Note: the PDK is modified. The flow below ran on IHP SG13G2 with a modified .lib file, in which the cells' delays, pin capacitances and power were randomly rescaled. The results are therefore not those of the original IHP SG13G2. The other PDK files (.lef, .gds, wire RC) are unchanged.

--- config.mk ---
export PLATFORM = ihp-sg13g2
export DESIGN_NAME = spi_cmd_bridge
export DESIGN_NICKNAME = d
export VERILOG_FILES = /design/src/rtl/spi_cmd_bridge.sv
export SDC_FILE = /design/constraint.sdc
export NUM_CORES = 1
export LEC_CHECK = 0
export BUFFER_PORTS_ARGS = -buffer_cell sg13g2_buf_2
export CAP_MARGIN = 40
export CORE_ASPECT_RATIO = 1.4
export CORE_MARGIN = 20
export CORE_UTILIZATION = 45
export CTS_BUF_LIST = sg13g2_buf_8
export DETAILED_ROUTE_END_ITERATION = 8
export LIB_FILES = /design/modified/sg13g2_stdcell_typ_1p20V_25C.lib
export PLACE_DENSITY_LB_ADDON = 0.1
export SYNTH_ARGS = -nofsm -noshare
export SYNTH_HDL_FRONTEND = slang
export SYNTH_SLANG_ARGS = --single-unit
--- constraint.sdc ---
create_clock -name clk -period 1 [get_ports clk]
set_input_delay 0.15 -clock clk [delete_from_list [all_inputs] [get_ports clk]]
set_output_delay 0.15 -clock clk [all_outputs]
set_load 0.01 [all_outputs]
--- src/rtl/spi_cmd_bridge.sv ---
// SPI command decoder: byte-wide register write/read, status readout and counted FIFO
// bursts with underrun fill and deselect abort.
module spi_cmd_bridge #(
  parameter int unsigned NUM_REGS      = 4,
  parameter int unsigned LVL_W         = 6,
  parameter logic [7:0]  UNDERRUN_BYTE = 8'hFF
) (
  input  logic                  clk,
  input  logic                  rst,
  input  logic                  ssel,
  input  logic                  spi_rxdy,
  input  logic                  spi_txcomp,
  input  logic [7:0]            spi_rx_dat,
  output logic [7:0]            spi_tx_dat,
  output logic [8*NUM_REGS-1:0] regs_o,
  output logic                  fifo_rd,
  input  logic [7:0]            fifo_dat,
  input  logic                  fifo_empty,
  input  logic                  fifo_full,
  input  logic [LVL_W-1:0]      fifo_level,
  output logic                  busy
);

  localparam logic [2:0] StIdle   = 3'd0;
  localparam logic [2:0] StWrData = 3'd1;
  localparam logic [2:0] StBLen   = 3'd2;
  localparam logic [2:0] StBFetch = 3'd3;
  localparam logic [2:0] StBLoad  = 3'd4;
  localparam logic [2:0] StBWait  = 3'd5;

  logic [2:0]            state_q, state_d;
  logic [5:0]            addr_q, addr_d;
  logic [8:0]            rem_q, rem_d;
  logic [7:0]            tx_q, tx_d;
  logic [8*NUM_REGS-1:0] regs_q, regs_d;
  logic                  under_q, under_d;
  logic                  popped_q, popped_d;
  logic                  rxdy_q, txcomp_q, ssel_q;

  logic       rx_ev, tx_ev, desel;
  logic [7:0] rd_byte, stat_byte;
  logic [4:0] lvl_sat;
  logic [31:0] lvl_ext;

  assign rx_ev = rxdy_q & ~spi_rxdy;
  assign tx_ev = txcomp_q & ~spi_txcomp;
  assign desel = ~ssel_q & ssel;

  // A deselect in the fetch cycle must not consume a FIFO byte.
  assign fifo_rd    = (state_q == StBFetch) && !fifo_empty && !desel;
  assign busy       = (state_q != StIdle);
  assign spi_tx_dat = tx_q;
  assign regs_o     = regs_q;

  assign lvl_ext   = 32'(fifo_level);
  assign lvl_sat   = (lvl_ext > 32'd31) ? 5'd31 : lvl_ext[4:0];
  assign stat_byte = {under_q, fifo_full, fifo_empty, lvl_sat};

  always_comb begin
    rd_byte = 8'h00;
    for (int k = 0; k < NUM_REGS; k++) begin
      if (spi_rx_dat[5:0] == 6'(k)) rd_byte = regs_q[8*k +: 8];
    end
  end

  always_comb begin
    state_d  = state_q;
    addr_d   = addr_q;
    rem_d    = rem_q;
    tx_d     = tx_q;
    regs_d   = regs_q;
    under_d  = under_q;
    popped_d = fifo_rd;
    if (desel) begin
      state_d = StIdle;
      rem_d   = 9'd0;
    end else begin
      case (state_q)
        StIdle: begin
          if (rx_ev) begin
            case (spi_rx_dat[7:6])
              2'b00: begin
                addr_d  = spi_rx_dat[5:0];
                state_d = StWrData;
              end
              2'b01:   tx_d = rd_byte;
              2'b10:   state_d = StBLen;
              default: begin
                tx_d    = stat_byte;
                under_d = 1'b0;
              end
            endcase
          end
        end
        StWrData: begin
          if (rx_ev) begin
            for (int k = 0; k < NUM_REGS; k++) begin
              if (addr_q == 6'(k)) regs_d[8*k +: 8] = spi_rx_dat;
            end
            state_d = StIdle;
          end
        end
        StBLen: begin
          if (rx_ev) begin
            rem_d   = (spi_rx_dat == 8'd0) ? 9'd256 : {1'b0, spi_rx_dat};
            state_d = StBFetch;
          end
        end
        StBFetch: begin
          rem_d   = rem_q - 9'd1;
          state_d = StBLoad;
        end
        StBLoad: begin
          if (popped_q) begin
            tx_d = fifo_dat;
          end else begin
            tx_d    = UNDERRUN_BYTE;
            under_d = 1'b1;
          end
          state_d = (rem_q == 9'd0) ? StIdle : StBWait;
        end
        StBWait: begin
          // rx_ev here is a master dummy byte and is dropped.
          if (tx_ev) state_d = StBFetch;
        end
        default: state_d = StIdle;
      endcase
    end
  end

  always_ff @(posedge clk or negedge rst) begin
    if (!rst) begin
      state_q  <= StIdle;
      addr_q   <= 6'd0;
      rem_q    <= 9'd0;
      tx_q     <= 8'h00;
      regs_q   <= '0;
      under_q  <= 1'b0;
      popped_q <= 1'b0;
      rxdy_q   <= 1'b0;
      txcomp_q <= 1'b0;
      ssel_q   <= 1'b1;
    end else begin
      state_q  <= state_d;
      addr_q   <= addr_d;
      rem_q    <= rem_d;
      tx_q     <= tx_d;
      regs_q   <= regs_d;
      under_q  <= under_d;
      popped_q <= popped_d;
      rxdy_q   <= spi_rxdy;
      txcomp_q <= spi_txcomp;
      ssel_q   <= ssel;
    end
  end

endmodule

--- ihp-sg13g2_excerpts/config.mk ---
# Some lines of ihp-sg13g2/config.mk
# The design's config.mk overrides what is set with ?=.
export DONT_USE_CELLS += \
sg13g2_lgcp_1 \
sg13g2_sighold \
sg13g2_slgcp_1 \
sg13g2_dfrbp_2
export MIN_ROUTING_LAYER    ?= Metal2
export MAX_ROUTING_LAYER    ?= Metal5
--- ihp-sg13g2_excerpts/tech.lef ---
# Some lines of ihp-sg13g2/lef/sg13g2_tech.lef
LAYER Metal2
  TYPE ROUTING ;
  DIRECTION VERTICAL ;
  PITCH 0.48 ;
  WIDTH 0.20 ;
END Metal2
LAYER Metal3
  TYPE ROUTING ;
  DIRECTION HORIZONTAL ;
  PITCH 0.42 ;
  WIDTH 0.20 ;
END Metal3
LAYER Metal4
  TYPE ROUTING ;
  DIRECTION VERTICAL ;
  PITCH 0.48 ;
  WIDTH 0.20 ;
END Metal4
LAYER Metal5
  TYPE ROUTING ;
  DIRECTION HORIZONTAL ;
  PITCH 0.42 ;
  WIDTH 0.20 ;
END Metal5
# Some lines of ihp-sg13g2/lef/sg13g2_stdcell.lef
SITE CoreSite
  CLASS CORE ;
  SIZE 0.48 BY 3.78 ;
END CoreSite
--- ihp-sg13g2_excerpts/setRC.tcl ---
# Some lines of ihp-sg13g2/setRC.tcl
# kohm/um and pF/um, for estimates until the routed wires are extracted.
set_layer_rc -layer Metal2 -resistance 2.53519E-03 -capacitance 1.69121E-04
set_layer_rc -layer Metal3 -resistance 1.54329E-03 -capacitance 1.82832E-04
set_layer_rc -layer Metal4 -resistance 6.31424E-04 -capacitance 1.66454E-04
set_layer_rc -layer Metal5 -resistance 6.84051E-04 -capacitance 8.57431E-05
set_wire_rc -signal -resistance 2.07259E-03 -capacitance 1.73072E-04
set_wire_rc -clock -resistance 2.48603E-03 -capacitance 1.44812E-04
--- ihp-sg13g2_excerpts/modified/cells.lib ---
/* Modified .lib (not the original IHP SG13G2 values) */
/* An excerpt, not the whole library; the values are the modified ones that the flow read. It holds,
   for a selection of cell families, the type with the most instances after synthesis (run 1). It
   also covers part of the worst setup path after synthesis (run 1). Delay tables are given for some
   arcs of that path, cut to the rows and columns near its slews and loads. Where several tables fit
   an arc's edges, the slowest sets its delay; tables that set no delay on this path are left out.
   The other tables are samples, cut to their first index points. Everything else is left out. */
/* /design/modified/sg13g2_stdcell_typ_1p20V_25C.lib (modified) */
library (sg13g2_stdcell_typ_1p20V_25C) {
  delay_model : table_lookup;
  capacitive_load_unit (1,pf);
  leakage_power_unit : "1pW";
  time_unit : "1ns";
  voltage_unit : "1V";
  input_threshold_pct_fall : 50;
  input_threshold_pct_rise : 50;
  nom_voltage : 1.2;
  output_threshold_pct_fall : 50;
  output_threshold_pct_rise : 50;
  slew_lower_threshold_pct_fall : 20;
  slew_lower_threshold_pct_rise : 20;
  slew_upper_threshold_pct_fall : 80;
  slew_upper_threshold_pct_rise : 80;
  power_lut_template (POWER_7x7ds1) {
    variable_1 : input_transition_time;
    variable_2 : total_output_net_capacitance;
  }
  lu_table_template (TIMING_DELAY_7x7ds1) {
    variable_1 : input_net_transition;
    variable_2 : total_output_net_capacitance;
  }
  power_lut_template (passive_POWER_7x1ds1) {
    variable_1 : input_transition_time;
  }
  cell (sg13g2_a21o_1) {
    area : 12.7008;
    pin (X) {
      direction : "output";
      function : "((A1*A2)+B1)";
      max_capacitance : 0.3;
      timing () {
        related_pin : "B1";
        timing_sense : positive_unate;
        timing_type : combinational;
        when : "(A1 * !A2)";
        cell_fall (TIMING_DELAY_7x7ds1) {
          index_1 ("0.0186, 0.0966");
          index_2 ("0.001, 0.0234");
          values ( \
            "0.0838304, 0.14392", \
            "0.113972, 0.174408" \
          );
        }
      }
    }
    pin (A1) {
      direction : "input";
      capacitance : 0.00315239;
      rise_capacitance : 0.00314358;
      fall_capacitance : 0.00316122;
    }
    pin (A2) {
      direction : "input";
      capacitance : 0.00325651;
      rise_capacitance : 0.00330761;
      fall_capacitance : 0.0032054;
    }
    pin (B1) {
      direction : "input";
      capacitance : 0.00305269;
      rise_capacitance : 0.00312731;
      fall_capacitance : 0.00297808;
    }
  }
  cell (sg13g2_a21oi_1) {
    area : 9.072;
    cell_leakage_power : 138.517;
    pin (Y) {
      direction : "output";
      function : "!((A1*A2)+B1)";
      max_capacitance : 0.3;
    }
    pin (A1) {
      direction : "input";
      capacitance : 0.00349615;
      rise_capacitance : 0.00346367;
      fall_capacitance : 0.00352863;
    }
    pin (A2) {
      direction : "input";
      capacitance : 0.00353741;
      rise_capacitance : 0.00359115;
      fall_capacitance : 0.00348367;
    }
    pin (B1) {
      direction : "input";
      capacitance : 0.00333882;
      rise_capacitance : 0.00342061;
      fall_capacitance : 0.00325704;
    }
  }
  cell (sg13g2_a221oi_1) {
    area : 14.5152;
    pin (Y) {
      direction : "output";
      function : "!((A1*A2)+(B1*B2)+C1)";
      max_capacitance : 0.3;
      timing () {
        related_pin : "C1";
        timing_sense : negative_unate;
        timing_type : combinational;
        when : "(!A1 * !A2 * B1 * !B2)";
        cell_rise (TIMING_DELAY_7x7ds1) {
          index_1 ("0.0186, 0.0966");
          index_2 ("0.001, 0.0234, 0.039");
          values ( \
            "0.0565769, 0.211933, 0.317778", \
            "0.0829871, 0.241967, 0.348276" \
          );
        }
      }
    }
    pin (A1) {
      direction : "input";
      capacitance : 0.0034412;
      rise_capacitance : 0.00341185;
      fall_capacitance : 0.00347055;
    }
    pin (A2) {
      direction : "input";
      capacitance : 0.00348287;
      rise_capacitance : 0.00353888;
      fall_capacitance : 0.00342686;
    }
    pin (B1) {
      direction : "input";
      capacitance : 0.00339245;
      rise_capacitance : 0.0033828;
      fall_capacitance : 0.00340211;
    }
    pin (B2) {
      direction : "input";
      capacitance : 0.00350388;
      rise_capacitance : 0.00357889;
      fall_capacitance : 0.00342889;
    }
    pin (C1) {
      direction : "input";
      capacitance : 0.00331284;
      rise_capacitance : 0.00340271;
      fall_capacitance : 0.00322298;
    }
  }
  cell (sg13g2_and2_1) {
    area : 9.072;
    cell_leakage_power : 306.87;
    pin (X) {
      direction : "output";
      function : "(A*B)";
      max_capacitance : 0.3;
      timing () {
        related_pin : "A";
        timing_sense : positive_unate;
        timing_type : combinational;
        cell_rise (TIMING_DELAY_7x7ds1) {
          index_1 ("0.0186, 0.0966");
          index_2 ("0.001, 0.0234, 0.039");
          values ( \
            "0.0344747, 0.0702426, 0.0929682", \
            "0.0512133, 0.0874874, 0.110173" \
          );
        }
      }
    }
    pin (A) {
      direction : "input";
      capacitance : 0.00251713;
      rise_capacitance : 0.00251893;
      fall_capacitance : 0.00251533;
    }
    pin (B) {
      direction : "input";
      capacitance : 0.00251076;
      rise_capacitance : 0.0025636;
      fall_capacitance : 0.00245791;
    }
  }
  cell (sg13g2_buf_4) {
    area : 14.5152;
    cell_leakage_power : 735.432;
    pin (X) {
      direction : "output";
      function : "A";
      max_capacitance : 1.2;
      timing () {
        related_pin : "A";
        timing_sense : positive_unate;
        timing_type : combinational;
        cell_rise (TIMING_DELAY_7x7ds1) {
          index_1 ("0.0966, 0.174, 0.3294");
          index_2 ("0.001, 0.0936");
          values ( \
            "0.0731653, 0.12308", \
            "0.0923449, 0.143867", \
            "0.12091, 0.175921" \
          );
        }
      }
    }
    pin (A) {
      direction : "input";
      capacitance : 0.00381321;
      rise_capacitance : 0.00397498;
      fall_capacitance : 0.00365146;
    }
  }
  cell (sg13g2_dfrbpq_1) {
    area : 48.9888;
    cell_leakage_power : 980.191;
    pin (Q) {
      direction : "output";
      function : "IQ";
      max_capacitance : 0.3;
      timing () {
        related_pin : "CLK";
        timing_sense : non_unate;
        timing_type : rising_edge;
        cell_fall (TIMING_DELAY_7x7ds1) {
          index_1 ("0.0186, 0.0966");
          index_2 ("0.001, 0.0234");
          values ( \
            "0.0863996, 0.117106", \
            "0.107461, 0.138238" \
          );
        }
      }
    }
    pin (CLK) {
      direction : "input";
      capacitance : 0.00371137;
      rise_capacitance : 0.00397893;
      fall_capacitance : 0.00339922;
      internal_power () {
        rise_power (passive_POWER_7x1ds1) {
          index_1 ("0.0186, 0.0966, 0.174");
          values ( \
            "0.0140294, 0.0135388, 0.0135724" \
          );
        }
      }
    }
    pin (D) {
      direction : "input";
      capacitance : 0.00190229;
      rise_capacitance : 0.00188877;
      fall_capacitance : 0.00191582;
    }
    pin (RESET_B) {
      direction : "input";
      capacitance : 0.00681612;
      rise_capacitance : 0.00682943;
      fall_capacitance : 0.00680503;
    }
    ff (IQ,IQN) {
      clear : "RESET_B'";
      clocked_on : "CLK";
      next_state : "D";
    }
  }
  cell (sg13g2_inv_1) {
    area : 5.4432;
    cell_leakage_power : 82.5342;
    pin (Y) {
      direction : "output";
      function : "!(A)";
      max_capacitance : 0.3;
      timing () {
        related_pin : "A";
        timing_sense : negative_unate;
        timing_type : combinational;
        cell_rise (TIMING_DELAY_7x7ds1) {
          index_1 ("0.0186, 0.0966, 0.174");
          index_2 ("0.001, 0.0234");
          values ( \
            "0.0127501, 0.0526361", \
            "0.0246967, 0.078975", \
            "0.0306648, 0.0998386" \
          );
        }
      }
    }
    pin (A) {
      direction : "input";
      capacitance : 0.00407178;
      rise_capacitance : 0.00414526;
      fall_capacitance : 0.00399831;
    }
  }
  cell (sg13g2_mux2_1) {
    area : 18.144;
    cell_leakage_power : 280.826;
    pin (X) {
      direction : "output";
      function : "(!S*A0)+(S*A1)";
      max_capacitance : 0.3;
      timing () {
        related_pin : "A0";
        timing_sense : positive_unate;
        timing_type : combinational;
        cell_rise (TIMING_DELAY_7x7ds1) {
          index_1 ("0.0186, 0.0966");
          index_2 ("0.001, 0.0234");
          values ( \
            "0.0381036, 0.0721638", \
            "0.0552318, 0.0894524" \
          );
        }
      }
      internal_power () {
        related_pin : "S";
        rise_power (POWER_7x7ds1) {
          index_1 ("0.0186, 0.0966, 0.174");
          index_2 ("0.001, 0.0234, 0.039");
          values ( \
            "0.0116183, 0.0121054, 0.0121406", \
            "0.0115014, 0.0119638, 0.0120386", \
            "0.0114614, 0.0118333, 0.0119121" \
          );
        }
      }
    }
    pin (A0) {
      direction : "input";
      capacitance : 0.00350349;
      rise_capacitance : 0.00355699;
      fall_capacitance : 0.00344998;
    }
    pin (A1) {
      direction : "input";
      capacitance : 0.00363461;
      rise_capacitance : 0.00368789;
      fall_capacitance : 0.00358132;
    }
    pin (S) {
      direction : "input";
      capacitance : 0.00636339;
      rise_capacitance : 0.0064217;
      fall_capacitance : 0.00630508;
    }
  }
  cell (sg13g2_nand2b_1) {
    area : 9.072;
    cell_leakage_power : 268.812;
    pin (Y) {
      direction : "output";
      function : "!(!A_N*B)";
      max_capacitance : 0.3;
      timing () {
        related_pin : "A_N";
        timing_sense : positive_unate;
        timing_type : combinational;
        cell_rise (TIMING_DELAY_7x7ds1) {
          index_1 ("0.0186, 0.0966");
          index_2 ("0.001, 0.0234");
          values ( \
            "0.0265658, 0.0599571", \
            "0.043575, 0.0772574" \
          );
        }
      }
    }
    pin (A_N) {
      direction : "input";
      capacitance : 0.00257851;
      rise_capacitance : 0.00261291;
      fall_capacitance : 0.0025441;
    }
    pin (B) {
      direction : "input";
      capacitance : 0.00347918;
      rise_capacitance : 0.00361527;
      fall_capacitance : 0.0033431;
    }
  }
  cell (sg13g2_nor2_1) {
    area : 7.2576;
    cell_leakage_power : 177.456;
    pin (Y) {
      direction : "output";
      function : "!(A+B)";
      max_capacitance : 0.3;
      timing () {
        related_pin : "A";
        timing_sense : negative_unate;
        timing_type : combinational;
        cell_rise (TIMING_DELAY_7x7ds1) {
          index_1 ("0.0186, 0.0966, 0.174");
          index_2 ("0.001, 0.0234, 0.039");
          values ( \
            "0.0222324, 0.091646, 0.139229", \
            "0.0347736, 0.108141, 0.155884", \
            "0.041588, 0.122534, 0.170886" \
          );
        }
      }
      internal_power () {
        related_pin : "B";
        rise_power (POWER_7x7ds1) {
          index_1 ("0.0186, 0.0966, 0.174");
          index_2 ("0.001, 0.0234");
          values ( \
            "0.00287702, 0.00341514", \
            "0.00276958, 0.0030889", \
            "0.00296805, 0.00306041" \
          );
        }
      }
    }
    pin (A) {
      direction : "input";
      capacitance : 0.00416573;
      rise_capacitance : 0.00412669;
      fall_capacitance : 0.00420478;
    }
    pin (B) {
      direction : "input";
      capacitance : 0.00399911;
      rise_capacitance : 0.00410009;
      fall_capacitance : 0.00389812;
    }
  }
  cell (sg13g2_o21ai_1) {
    area : 9.072;
    cell_leakage_power : 206.423;
    pin (Y) {
      direction : "output";
      function : "!((A1+A2)*B1)";
      max_capacitance : 0.3;
      timing () {
        related_pin : "A1";
        timing_sense : negative_unate;
        timing_type : combinational;
        cell_rise (TIMING_DELAY_7x7ds1) {
          index_1 ("0.0186, 0.0966, 0.174");
          index_2 ("0.001, 0.0234");
          values ( \
            "0.0441154, 0.147594", \
            "0.0629299, 0.168981", \
            "0.0751634, 0.187285" \
          );
        }
      }
    }
    pin (A1) {
      direction : "input";
      capacitance : 0.00387728;
      rise_capacitance : 0.00398381;
      fall_capacitance : 0.00377076;
    }
    pin (A2) {
      direction : "input";
      capacitance : 0.00384169;
      rise_capacitance : 0.00405667;
      fall_capacitance : 0.00362671;
    }
    pin (B1) {
      direction : "input";
      capacitance : 0.00369107;
      rise_capacitance : 0.00379456;
      fall_capacitance : 0.00358759;
    }
  }
  cell (sg13g2_or2_2) {
    area : 10.8864;
    pin (X) {
      direction : "output";
      function : "(A+B)";
      max_capacitance : 0.6;
      timing () {
        related_pin : "B";
        timing_sense : positive_unate;
        timing_type : combinational;
        cell_fall (TIMING_DELAY_7x7ds1) {
          index_1 ("0.0186, 0.0966");
          index_2 ("0.001, 0.0468");
          values ( \
            "0.0833857, 0.140732", \
            "0.108448, 0.165973" \
          );
        }
      }
    }
    pin (A) {
      direction : "input";
      capacitance : 0.00334028;
      rise_capacitance : 0.00332434;
      fall_capacitance : 0.00335624;
    }
    pin (B) {
      direction : "input";
      capacitance : 0.00310574;
      rise_capacitance : 0.003177;
      fall_capacitance : 0.00303446;
    }
  }
  cell (sg13g2_or4_1) {
    area : 14.5152;
    cell_leakage_power : 284.21;
    pin (X) {
      direction : "output";
      function : "(A+B+C+D)";
      max_capacitance : 0.3;
    }
    pin (A) {
      direction : "input";
      capacitance : 0.00351948;
      rise_capacitance : 0.00353739;
      fall_capacitance : 0.00350156;
    }
    pin (B) {
      direction : "input";
      capacitance : 0.00339612;
      rise_capacitance : 0.00344386;
      fall_capacitance : 0.0033484;
    }
    pin (C) {
      direction : "input";
      capacitance : 0.00335157;
      rise_capacitance : 0.0034209;
      fall_capacitance : 0.00328225;
    }
    pin (D) {
      direction : "input";
      capacitance : 0.00323991;
      rise_capacitance : 0.00338174;
      fall_capacitance : 0.00309809;
    }
  }
}
# results with the modified .lib
* Cells and area after synthesis (run 1), for the excerpt's cell types
** Cells by type
- dfrbpq_1 :: number 63, total area 3086.3 um^2
- mux2_1 :: number 45, total area 816.5 um^2
- nor2_1 :: number 41, total area 297.6 um^2
- o21ai_1 :: number 27, total area 244.9 um^2
- a21oi_1 :: number 21, total area 190.5 um^2
- nand2b_1 :: number 13, total area 117.9 um^2
- inv_1 :: number 11, total area 59.9 um^2
- buf_4 :: number 7, total area 101.6 um^2
- a21o_1 :: number 5, total area 63.5 um^2
- a221oi_1 :: number 4, total area 58.1 um^2
- and2_1 :: number 4, total area 36.3 um^2
- or4_1 :: number 1, total area 14.5 um^2
- or2_2 :: number 1, total area 10.9 um^2
- other types (17) :: number 69, total area 868.8 um^2
- total :: number 312, total area 5967.3 um^2

* Slew, load and delay along the worst setup path after synthesis (run 1)
No wires, ideal clock.
** Launch
- Path type :: register to register
- Clock arrival at the launching flip-flop :: 0.0000 ns
** Arc by arc
- dfrbpq_1 :: arc CLK -> Q, edge in and out rise -> fall, input slew 0.0000 ns, fanout 1, load capacitance 0.0173 pF, cell delay 0.1037 ns
- buf_16 :: arc A -> X, edge in and out fall -> fall, input slew 0.0342 ns, fanout 9, load capacitance 0.0312 pF, cell delay 0.0494 ns
- or2_2 :: arc B -> X, edge in and out fall -> fall, input slew 0.0145 ns, fanout 3, load capacitance 0.0109 pF, cell delay 0.0945 ns
- a221oi_1 :: arc C1 -> Y, edge in and out fall -> rise, input slew 0.0327 ns, fanout 1, load capacitance 0.0040 pF, cell delay 0.0821 ns
- buf_4 :: arc A -> X, edge in and out rise -> rise, input slew 0.1112 ns, fanout 10, load capacitance 0.0526 pF, cell delay 0.1048 ns
- buf_16 :: arc A -> X, edge in and out rise -> rise, input slew 0.0458 ns, fanout 10, load capacitance 0.0466 pF, cell delay 0.0508 ns
- a21oi_2 :: arc A1 -> Y, edge in and out rise -> fall, input slew 0.0174 ns, fanout 1, load capacitance 0.0030 pF, cell delay 0.0371 ns
- a21o_1 :: arc B1 -> X, edge in and out fall -> fall, input slew 0.0322 ns, fanout 1, load capacitance 0.0019 pF, cell delay 0.0915 ns
** At the end point
- Arrival :: 0.6138 ns
- Data required time :: 0.9335 ns
- Setup slack :: 0.3197 ns

# results with the modified .lib
==> impl_metrics.env, run 1 <==
export IMPL_drive_gt1_share_pct=25.36
export IMPL_fin_nets=444
export IMPL_grt_ovfl_total=0
export IMPL_clk_transition_reported_paths_ns=0.02
export IMPL_multi_input_area_sq_mm=0.002537
export IMPL_criticalPathCategory="register to output pin"
export IMPL_dp_slack_ns=0.1538
export IMPL_amount_of_wire_on_metal4_after_detailed_routing_microns=160
export IMPL_grt_antenna_before_repair=0
export IMPL_metal2Wirelength_microns=6441
export IMPL_cts_root_buffer="sg13g2_buf_8"
export IMPL_gr_usage_all_layers_pct=7.257
export IMPL_pin_count=71
export IMPL_fin_util_pct=54.54
export IMPL_stdcell_count=414
export IMPL_layout_commonest_cell="sg13g2_buf_2"
export IMPL_relSlewSlack_pct=92.30
export IMPL_core_rowCount=35
export IMPL_cts_repair_resize_count=0
export IMPL_outcome="finished, violations left"
export IMPL_cts_hold_buffers_added=0
export IMPL_power_net_switching_mw=1.953
export IMPL_drt_wirelength_per_cell_microns=29.58
export IMPL_globalplace_congestion=0.5485
export IMPL_dieWidth_microns=137.3
export IMPL_synth_sequential_area_ratio_pct=51.72
export IMPL_number_of_buffers_between_clock_root_and_the_deepest_sink=2
export IMPL_clk_latency_ns=0.14
export IMPL_p_clk_share_pct=25.9
export IMPL_fmax_ghz=1.202
export IMPL_finalSetupViolCount=0
export IMPL_design_die_area_sq_mm=0.02420
export IMPL_tapcell_inserted=0
export IMPL_worst_ep_required_time_ns=0.85
export IMPL_post_route_min_period_ns=0.8323
export IMPL_worst_setup_path_end_kind="output pin"
export IMPL_seq_power_share_pct=55.6
export IMPL_detail_route_vias_per_cell=6.254
export IMPL_setup_tns_ns=0
export IMPL_synth_flop_cell="sg13g2_dfrbpq_1"
export IMPL_reg_to_reg_slack_setup_ns=0.20
export IMPL_comb_power_share_pct=18.5
export IMPL_largest_net_degree_at_the_start_of_global_routing=17
export IMPL_diodes=0
export IMPL_cellInternalPower_mw=8.583
export IMPL_post_synth_instance_area_sq_mm=0.005968
export IMPL_initial_core_utilization_pct=46.52
export IMPL_startpoint_type_of_the_worst_setup_path="register"
export IMPL_filler_cell_count=699
export IMPL_power_per_cell_area_mw_per_mm2=1506
export IMPL_drtAntennaViolNets=0
export IMPL_layout_cells_most_common_list="sg13g2_buf_2, sg13g2_dfrbpq_1, sg13g2_mux2_1"
export IMPL_min_period_over_period_pct=83.23
export IMPL_timing_hold_violations_final=0
export IMPL_ys_seq_elements=63
export IMPL_placedCellCount=396
export IMPL_timing_clock_skew_ns=0.002255
export IMPL_syn_avg_cell_area_sq_um=19.13
export IMPL_ir_worst_vdd_mv=14.46
export IMPL_detailroute_via_count=2589
export IMPL_worstPathArrival_ns=0.68
export IMPL_failing_checks="max-fanout violations"
export IMPL_design_core_area_sq_mm=0.01283
export IMPL_initialDrtViolationCount=87
export IMPL_synth_top_cell_area_share_pct=51.72
export IMPL_netlist_top_cells_area="sg13g2_dfrbpq_1, sg13g2_mux2_1, sg13g2_nor2_1, sg13g2_o21ai_1, sg13g2_a21oi_1"
export IMPL_drcViolationCount=0
export IMPL_post_cts_setup_repair_buffer_count=0
export IMPL_netSwitchingFraction_pct=18.53
export IMPL_dpl_hpwl_microns=9658
export IMPL_cts_sinks=63
export IMPL_number_of_buffers_added_by_the_clock_tree_synthesis_step=17
export IMPL_max_cap_viol_count=0
export IMPL_synthDistinctLibCells=30
export IMPL_hold_class="input port to register"
export IMPL_ys_warnings_count=1
export IMPL_grt_setup_unrepaired="false"
export IMPL_routed_wirelength_microns=12250
export IMPL_pins_over_their_fanout_limit=1
export IMPL_grt_pass1_vias=2773
export IMPL_cellLeakagePower_nw=715.5
export IMPL_fp_dieH_microns=176.3
export IMPL_area_delta_synth_final_pct=17.24
export IMPL_timing_max_transition_violations_final=0
export IMPL_seq_area_sq_mm=0.003086
export IMPL_cts_max_level=4
export IMPL_yosys_area_top_type="sg13g2_dfrbpq_1"
export IMPL_final_critical_path_setup_slack_ns=0.1677
export IMPL_pre_repair_dr_iteration_count=4
export IMPL_grt_pass1_wl_microns=19040
export IMPL_tritoncts="built"
export IMPL_critPathMaxFanout=8
export IMPL_place_port_buffers=70
export IMPL_fin_total_pwr_mw=10.54
export IMPL_synthCells=312
export IMPL_synth_fp_nets=341
export IMPL_metal3_length_microns=5638
export IMPL_timing_worst_slew_pin_value_ns=0.1930
==> per-stage QoR <==
stage / hold WS, ns / area [sq um]
6_report: 0.07205 / 6996
2_1_floorplan: 0.1581 / 5968
4_1_cts: 0.06062 / 6996
3_5_place_dp: 0.1623 / 6590
3_3_place_gp: 0.1629 / 6590
5_1_grt: 0.05603 / 6996
==> cell usage after synthesis, types with 7 or more instances <==
| library cell | n |
|---|---|
| sg13g2_inv_1 | 11 |
| sg13g2_buf_4 | 7 |
| sg13g2_nor2_1 | 41 |
| sg13g2_nand2_1 | 10 |
| sg13g2_dfrbpq_1 | 63 |
| sg13g2_mux2_1 | 45 |
| sg13g2_nand2b_1 | 13 |
| sg13g2_buf_1 | 7 |
| sg13g2_nor4_1 | 9 |
| sg13g2_a21oi_1 | 21 |
| sg13g2_o21ai_1 | 27 |
| sg13g2_a22oi_1 | 8 |
==> layout make-up <==
type,count,area share (%)
Multi-Input combinational cell,219,36.26
Inverter,11,0.8558
Timing Repair Buffer,103,12.97
Clock inverter,1,0.07780
Sequential cell,63,44.11
Clock buffer,17,5.731
==> power by group through the flow <==
stage	logic, mW	registers [mW]	clock network [mW]
2_1_floorplan	1.18	5.88	0
3_3_place_gp	1.95	5.88	0
3_5_place_dp	1.97	5.89	0
4_1_cts	1.97	5.87	2.77
5_1_grt	2.11	5.92	2.86
6_report	1.95	5.85	2.73
==> final timing paths <==
kind	start	depth (start not counted)	endpoint
min	spi_txcomp	1	txcomp_q$_DFF_PN0_
min reg2reg	regs_o[14]$_DFFE_PN0P_	2	regs_o[14]$_DFFE_PN0P_
max in group asynchronous	rst	3	regs_o[10]$_DFFE_PN0P_
min in group asynchronous	rst	1	rem_q[3]$_DFFE_PN0P_
max reg2reg	state_q[2]$_DFFE_PN0P_	6	spi_tx_dat[1]$_DFFE_PN0P_
max	state_q[1]$_DFFE_PN0P_	4	fifo_rd
==> routing by layer <==
metal	share of wire, %	global-route usage [%]	vias up
Metal5	0.057	0	-
Metal1	-	-	1372
Metal2	53	18.40	1181
Metal3	46	11.53	32
Metal4	1.3	0	4
==> state kept, by name, indices dropped and copies added (netlist names) <==
register,cells
addr_q,6
popped_q,1
regs_o,32
rem_q,9
rxdy_q,1
spi_tx_dat,8
ssel_q,1
state_q,3
txcomp_q,1
under_q,1
==> worst max-delay path: stages, from the launching register on <==
cell             delay, ns
sg13g2_dfrbpq_1       0.14
sg13g2_nor2b_1        0.11
sg13g2_nand2_1        0.14
sg13g2_nor3_1         0.09
sg13g2_buf_2          0.07
==> logic make-up after synthesis <==
group                  synth area share (%)
AND/OR/NAND/NOR                       15.05
buffers and inverters                 5.777
multiplexers                          15.93
AO/OA/AOI/OAI                         11.52
flip-flops                            51.72
Power figures use the tool's default switching activity.
==> run 2, diff against run 1 <==
Settings changed: ABC_AREA set to 1.
Clock period 1 ns to 0.8 ns, I/O delays scaled along.
# results with the modified .lib
==> run 2 against run 1 <==
Against the previous run: the run still ends with max-fanout violations unresolved; worst setup slack lost 0.10 ns; sequential cell count is the same; worst hold slack lost 0.030 ns; register-to-register slack lost 0.07 ns; global-route usage grew 0.083 points; first-iteration DRC count grew 95%; count of clock-buffer cells in the layout is the same; clock power grew 25%; critical path type unchanged; total power grew 36%.
==> impl_metrics.env, run 2 <==
export IMPL_drt_wirelength_per_cell_microns=24.09
export IMPL_detailroute_via_count=3057
export IMPL_largest_register_ffs=32
export IMPL_fmax_ghz=1.360
export IMPL_drtAntennaViolNets=0
export IMPL_timing_max_transition_violations_final=0
export IMPL_grt_ovfl_total=0
export IMPL_r2r_cells=7
export IMPL_worst_setup_path_end_kind="output pin"
export IMPL_cts_sinks=63
export IMPL_worst_ep_required_time_ns=0.68
export IMPL_synth_sequential_area_ratio_pct=50.04
export IMPL_outcome="finished, violations left"
export IMPL_post_cts_setup_repair_buffer_count=0
export IMPL_timing_hold_violations_final=0
export IMPL_cp_peak_stage_delay_ns=0.16
export IMPL_ys_seq_elements=63
export IMPL_setup_tns_ns=0
export IMPL_drive_gt1_share_pct=22.35
export IMPL_timing_clock_skew_ns=0.002529
export IMPL_reg2reg_to="spi_tx_dat[2]$_DFFE_PN0P_"
export IMPL_hold_class="input port to register"
export IMPL_cts_root_buffer="sg13g2_buf_8"
export IMPL_dpl_hpwl_microns=10390
export IMPL_post_synth_instance_area_sq_mm=0.006167
export IMPL_yosys_area_top_type="sg13g2_dfrbpq_1"
export IMPL_post_route_min_period_ns=0.7351
export IMPL_design_die_area_sq_mm=0.02480
export IMPL_fin_total_pwr_mw=14.30
export IMPL_clk_latency_ns=0.14
export IMPL_cellInternalPower_mw=11.20
export IMPL_largest_net_degree_at_the_start_of_global_routing=17
export IMPL_area_delta_synth_final_pct=17.01
export IMPL_setup_worst_path_start="state_q[1]$_DFFE_PN0P_"
export IMPL_fp_dieH_microns=178.5
export IMPL_netlist_top_cells_area="sg13g2_dfrbpq_1, sg13g2_nand2_1, sg13g2_o21ai_1, sg13g2_nand3_1, sg13g2_inv_1"
export IMPL_placedCellCount=519
export IMPL_reg_to_reg_slack_setup_ns=0.13
export IMPL_gr_usage_all_layers_pct=7.340
export IMPL_cellLeakagePower_nw=707.8
export IMPL_layout_cells_most_common_list="sg13g2_nand2_1, sg13g2_buf_2, sg13g2_dfrbpq_1"
export IMPL_initialDrtViolationCount=170
export IMPL_dieWidth_microns=138.9
export IMPL_routed_wirelength_microns=12940
export IMPL_design_core_area_sq_mm=0.01302
export IMPL_synth_cells_most_frequent="sg13g2_nand2_1, sg13g2_dfrbpq_1, sg13g2_o21ai_1"
export IMPL_ys_warnings_count=1
export IMPL_number_of_buffers_between_clock_root_and_the_deepest_sink=2
export IMPL_relSlewSlack_pct=91.97
export IMPL_diodes=0
export IMPL_initial_core_utilization_pct=47.37
export IMPL_grt_pass1_wl_microns=19920
export IMPL_core_rowCount=35
export IMPL_r2r_start="state_q[2]$_DFFE_PN0P_"
export IMPL_worstSetupEndpoint="fifo_rd"
export IMPL_min_period_over_period_pct=91.89
export IMPL_layout_commonest_cell="sg13g2_nand2_1"
export IMPL_clk_transition_reported_paths_ns=0.02
export IMPL_synth_top_cell_area_share_pct=50.04
export IMPL_grt_pass1_vias=3049
export IMPL_failing_checks="max-fanout violations"
export IMPL_pre_repair_dr_iteration_count=4
export IMPL_grt_antenna_before_repair=0
export IMPL_globalplace_congestion=0.4826
export IMPL_netSwitchingFraction_pct=21.67
export IMPL_cts_hold_buffers_added=0
export IMPL_cts_repair_resize_count=0
export IMPL_fin_nets=567
export IMPL_timing_hold_worst_start="spi_txcomp"
export IMPL_pin_count=71
export IMPL_startpoint_type_of_the_worst_setup_path="register"
export IMPL_grt_setup_unrepaired="false"
export IMPL_timing_worst_slew_pin_value_ns=0.2013
export IMPL_number_of_buffers_added_by_the_clock_tree_synthesis_step=17
export IMPL_place_port_buffers=70
export IMPL_worstPathArrival_ns=0.62
export IMPL_synth_most_common_cell="sg13g2_nand2_1"
export IMPL_power_net_switching_mw=3.100
export IMPL_ir_worst_vdd_mv=36.69
export IMPL_drcViolationCount=0
export IMPL_pins_over_their_fanout_limit=1
export IMPL_seq_power_share_pct=54.0
export IMPL_criticalPathCategory="register to output pin"
export IMPL_critPathMaxFanout=7
export IMPL_path_cells="nand2_1, nor2_2, nand2_2, nor2_1, buf_2"
export IMPL_tapcell_inserted=0
export IMPL_synthCells=422
export IMPL_synth_flop_cell="sg13g2_dfrbpq_1"
export IMPL_synthDistinctLibCells=26
export IMPL_power_per_cell_area_mw_per_mm2=1982
export IMPL_comb_power_share_pct=22.1
export IMPL_cts_max_level=4
export IMPL_p_clk_share_pct=23.9
export IMPL_worst_path_max_delay_cell="sg13g2_dfrbpq_1"
export IMPL_syn_avg_cell_area_sq_um=14.61
export IMPL_finalSetupViolCount=0
export IMPL_filler_cell_count=767
export IMPL_stdcell_count=537
export IMPL_max_cap_viol_count=0
export IMPL_tritoncts="built"
export IMPL_fin_util_pct=55.43
export IMPL_synth_fp_nets=451
export IMPL_detail_route_vias_per_cell=5.693
run 2: cell types whose count changed after synthesis, moves of 11 or more:
cell | before | now
sg13g2_nor2_1 | 41 | 19
sg13g2_inv_2 | 0 | 11
sg13g2_mux2_1 | 45 | 1
sg13g2_nand3_1 | 4 | 24
sg13g2_nand2_1 | 10 | 141
sg13g2_inv_1 | 11 | 39
sg13g2_o21ai_1 | 27 | 58
run 2: worst min-delay path by stage:
stage | to | slack (ns) | depth (start not counted)
2_1_floorplan | rxdy_q$_DFF_PN0_ | 0.14 | 0
5_1_grt | txcomp_q$_DFF_PN0_ | 0.03 | 1
3_5_place_dp | spi_tx_dat[4]$_DFFE_PN0P_ | 0.15 | 2
3_3_place_gp | spi_tx_dat[3]$_DFFE_PN0P_ | 0.15 | 2
6_report | txcomp_q$_DFF_PN0_ | 0.04 | 1
4_1_cts | txcomp_q$_DFF_PN0_ | 0.03 | 1
run 2: worst max-delay path: cells and delay by family (launching register included):
| kind | cells | cell delay [ns] |
|---|---|---|
| simple gates | 4 | 0.26 |
| flops | 1 | 0.16 |
| buf+inv | 1 | 0.06 |
run 2: final cells by class:
class                      count  area, sq um  share of cell area, %
timing repair buffer         110        958.0                  13.28
clock buffer                  17        401.0                  5.557
sequential                    63         3086                  42.77
inverter                      50        292.1                  4.048
clock inverter                 1        5.443                0.07543
multi-input combinational    296         2473                  34.27
run 2: cell families after synthesis:
logic type,count (synthesis),share of synthesized area (%)
xor gates and xnor gates,1,0.2354
DFF,63,50.04
buffers and inverters,63,9.856
muxes,1,0.2942
AOI/OAI and AO/OA,75,11.06
and+or+nand+nor,219,28.51
run 2: metrics by stage:
step           worst slack (ns)  instance area [sq um]  hold WS, ns
3_3_place_gp            0.09840                   6809       0.1498
2_1_floorplan            0.2414                   6167       0.1380
5_1_grt                0.008942                   7216      0.02626
3_5_place_dp             0.1013                   6809       0.1508
6_report                0.06486                   7216      0.04241
4_1_cts                 0.05011                   7216      0.03157
run 2: metal layers:
layer / part of all wire [%] / wire length (microns) / GRT usage [%] / vias up
Metal1: - / - / - / 1641
Metal2: 57 / 7358 / 19.97 / 1350
Metal3: 41 / 5288 / 10.65 / 66
Metal4: 2.3 / 292 / 0 / 0
Metal5: 0 / 0 / 0 / -
run 2: power by group through the flow:
stage / clock (mW) / sequential, mW / combinational [mW]
2_1_floorplan: 0 / 7.72 / 2.07
3_3_place_gp: 0 / 7.75 / 3.15
3_5_place_dp: 0 / 7.75 / 3.18
4_1_cts: 3.46 / 7.73 / 3.19
5_1_grt: 3.59 / 7.81 / 3.48
6_report: 3.42 / 7.72 / 3.16
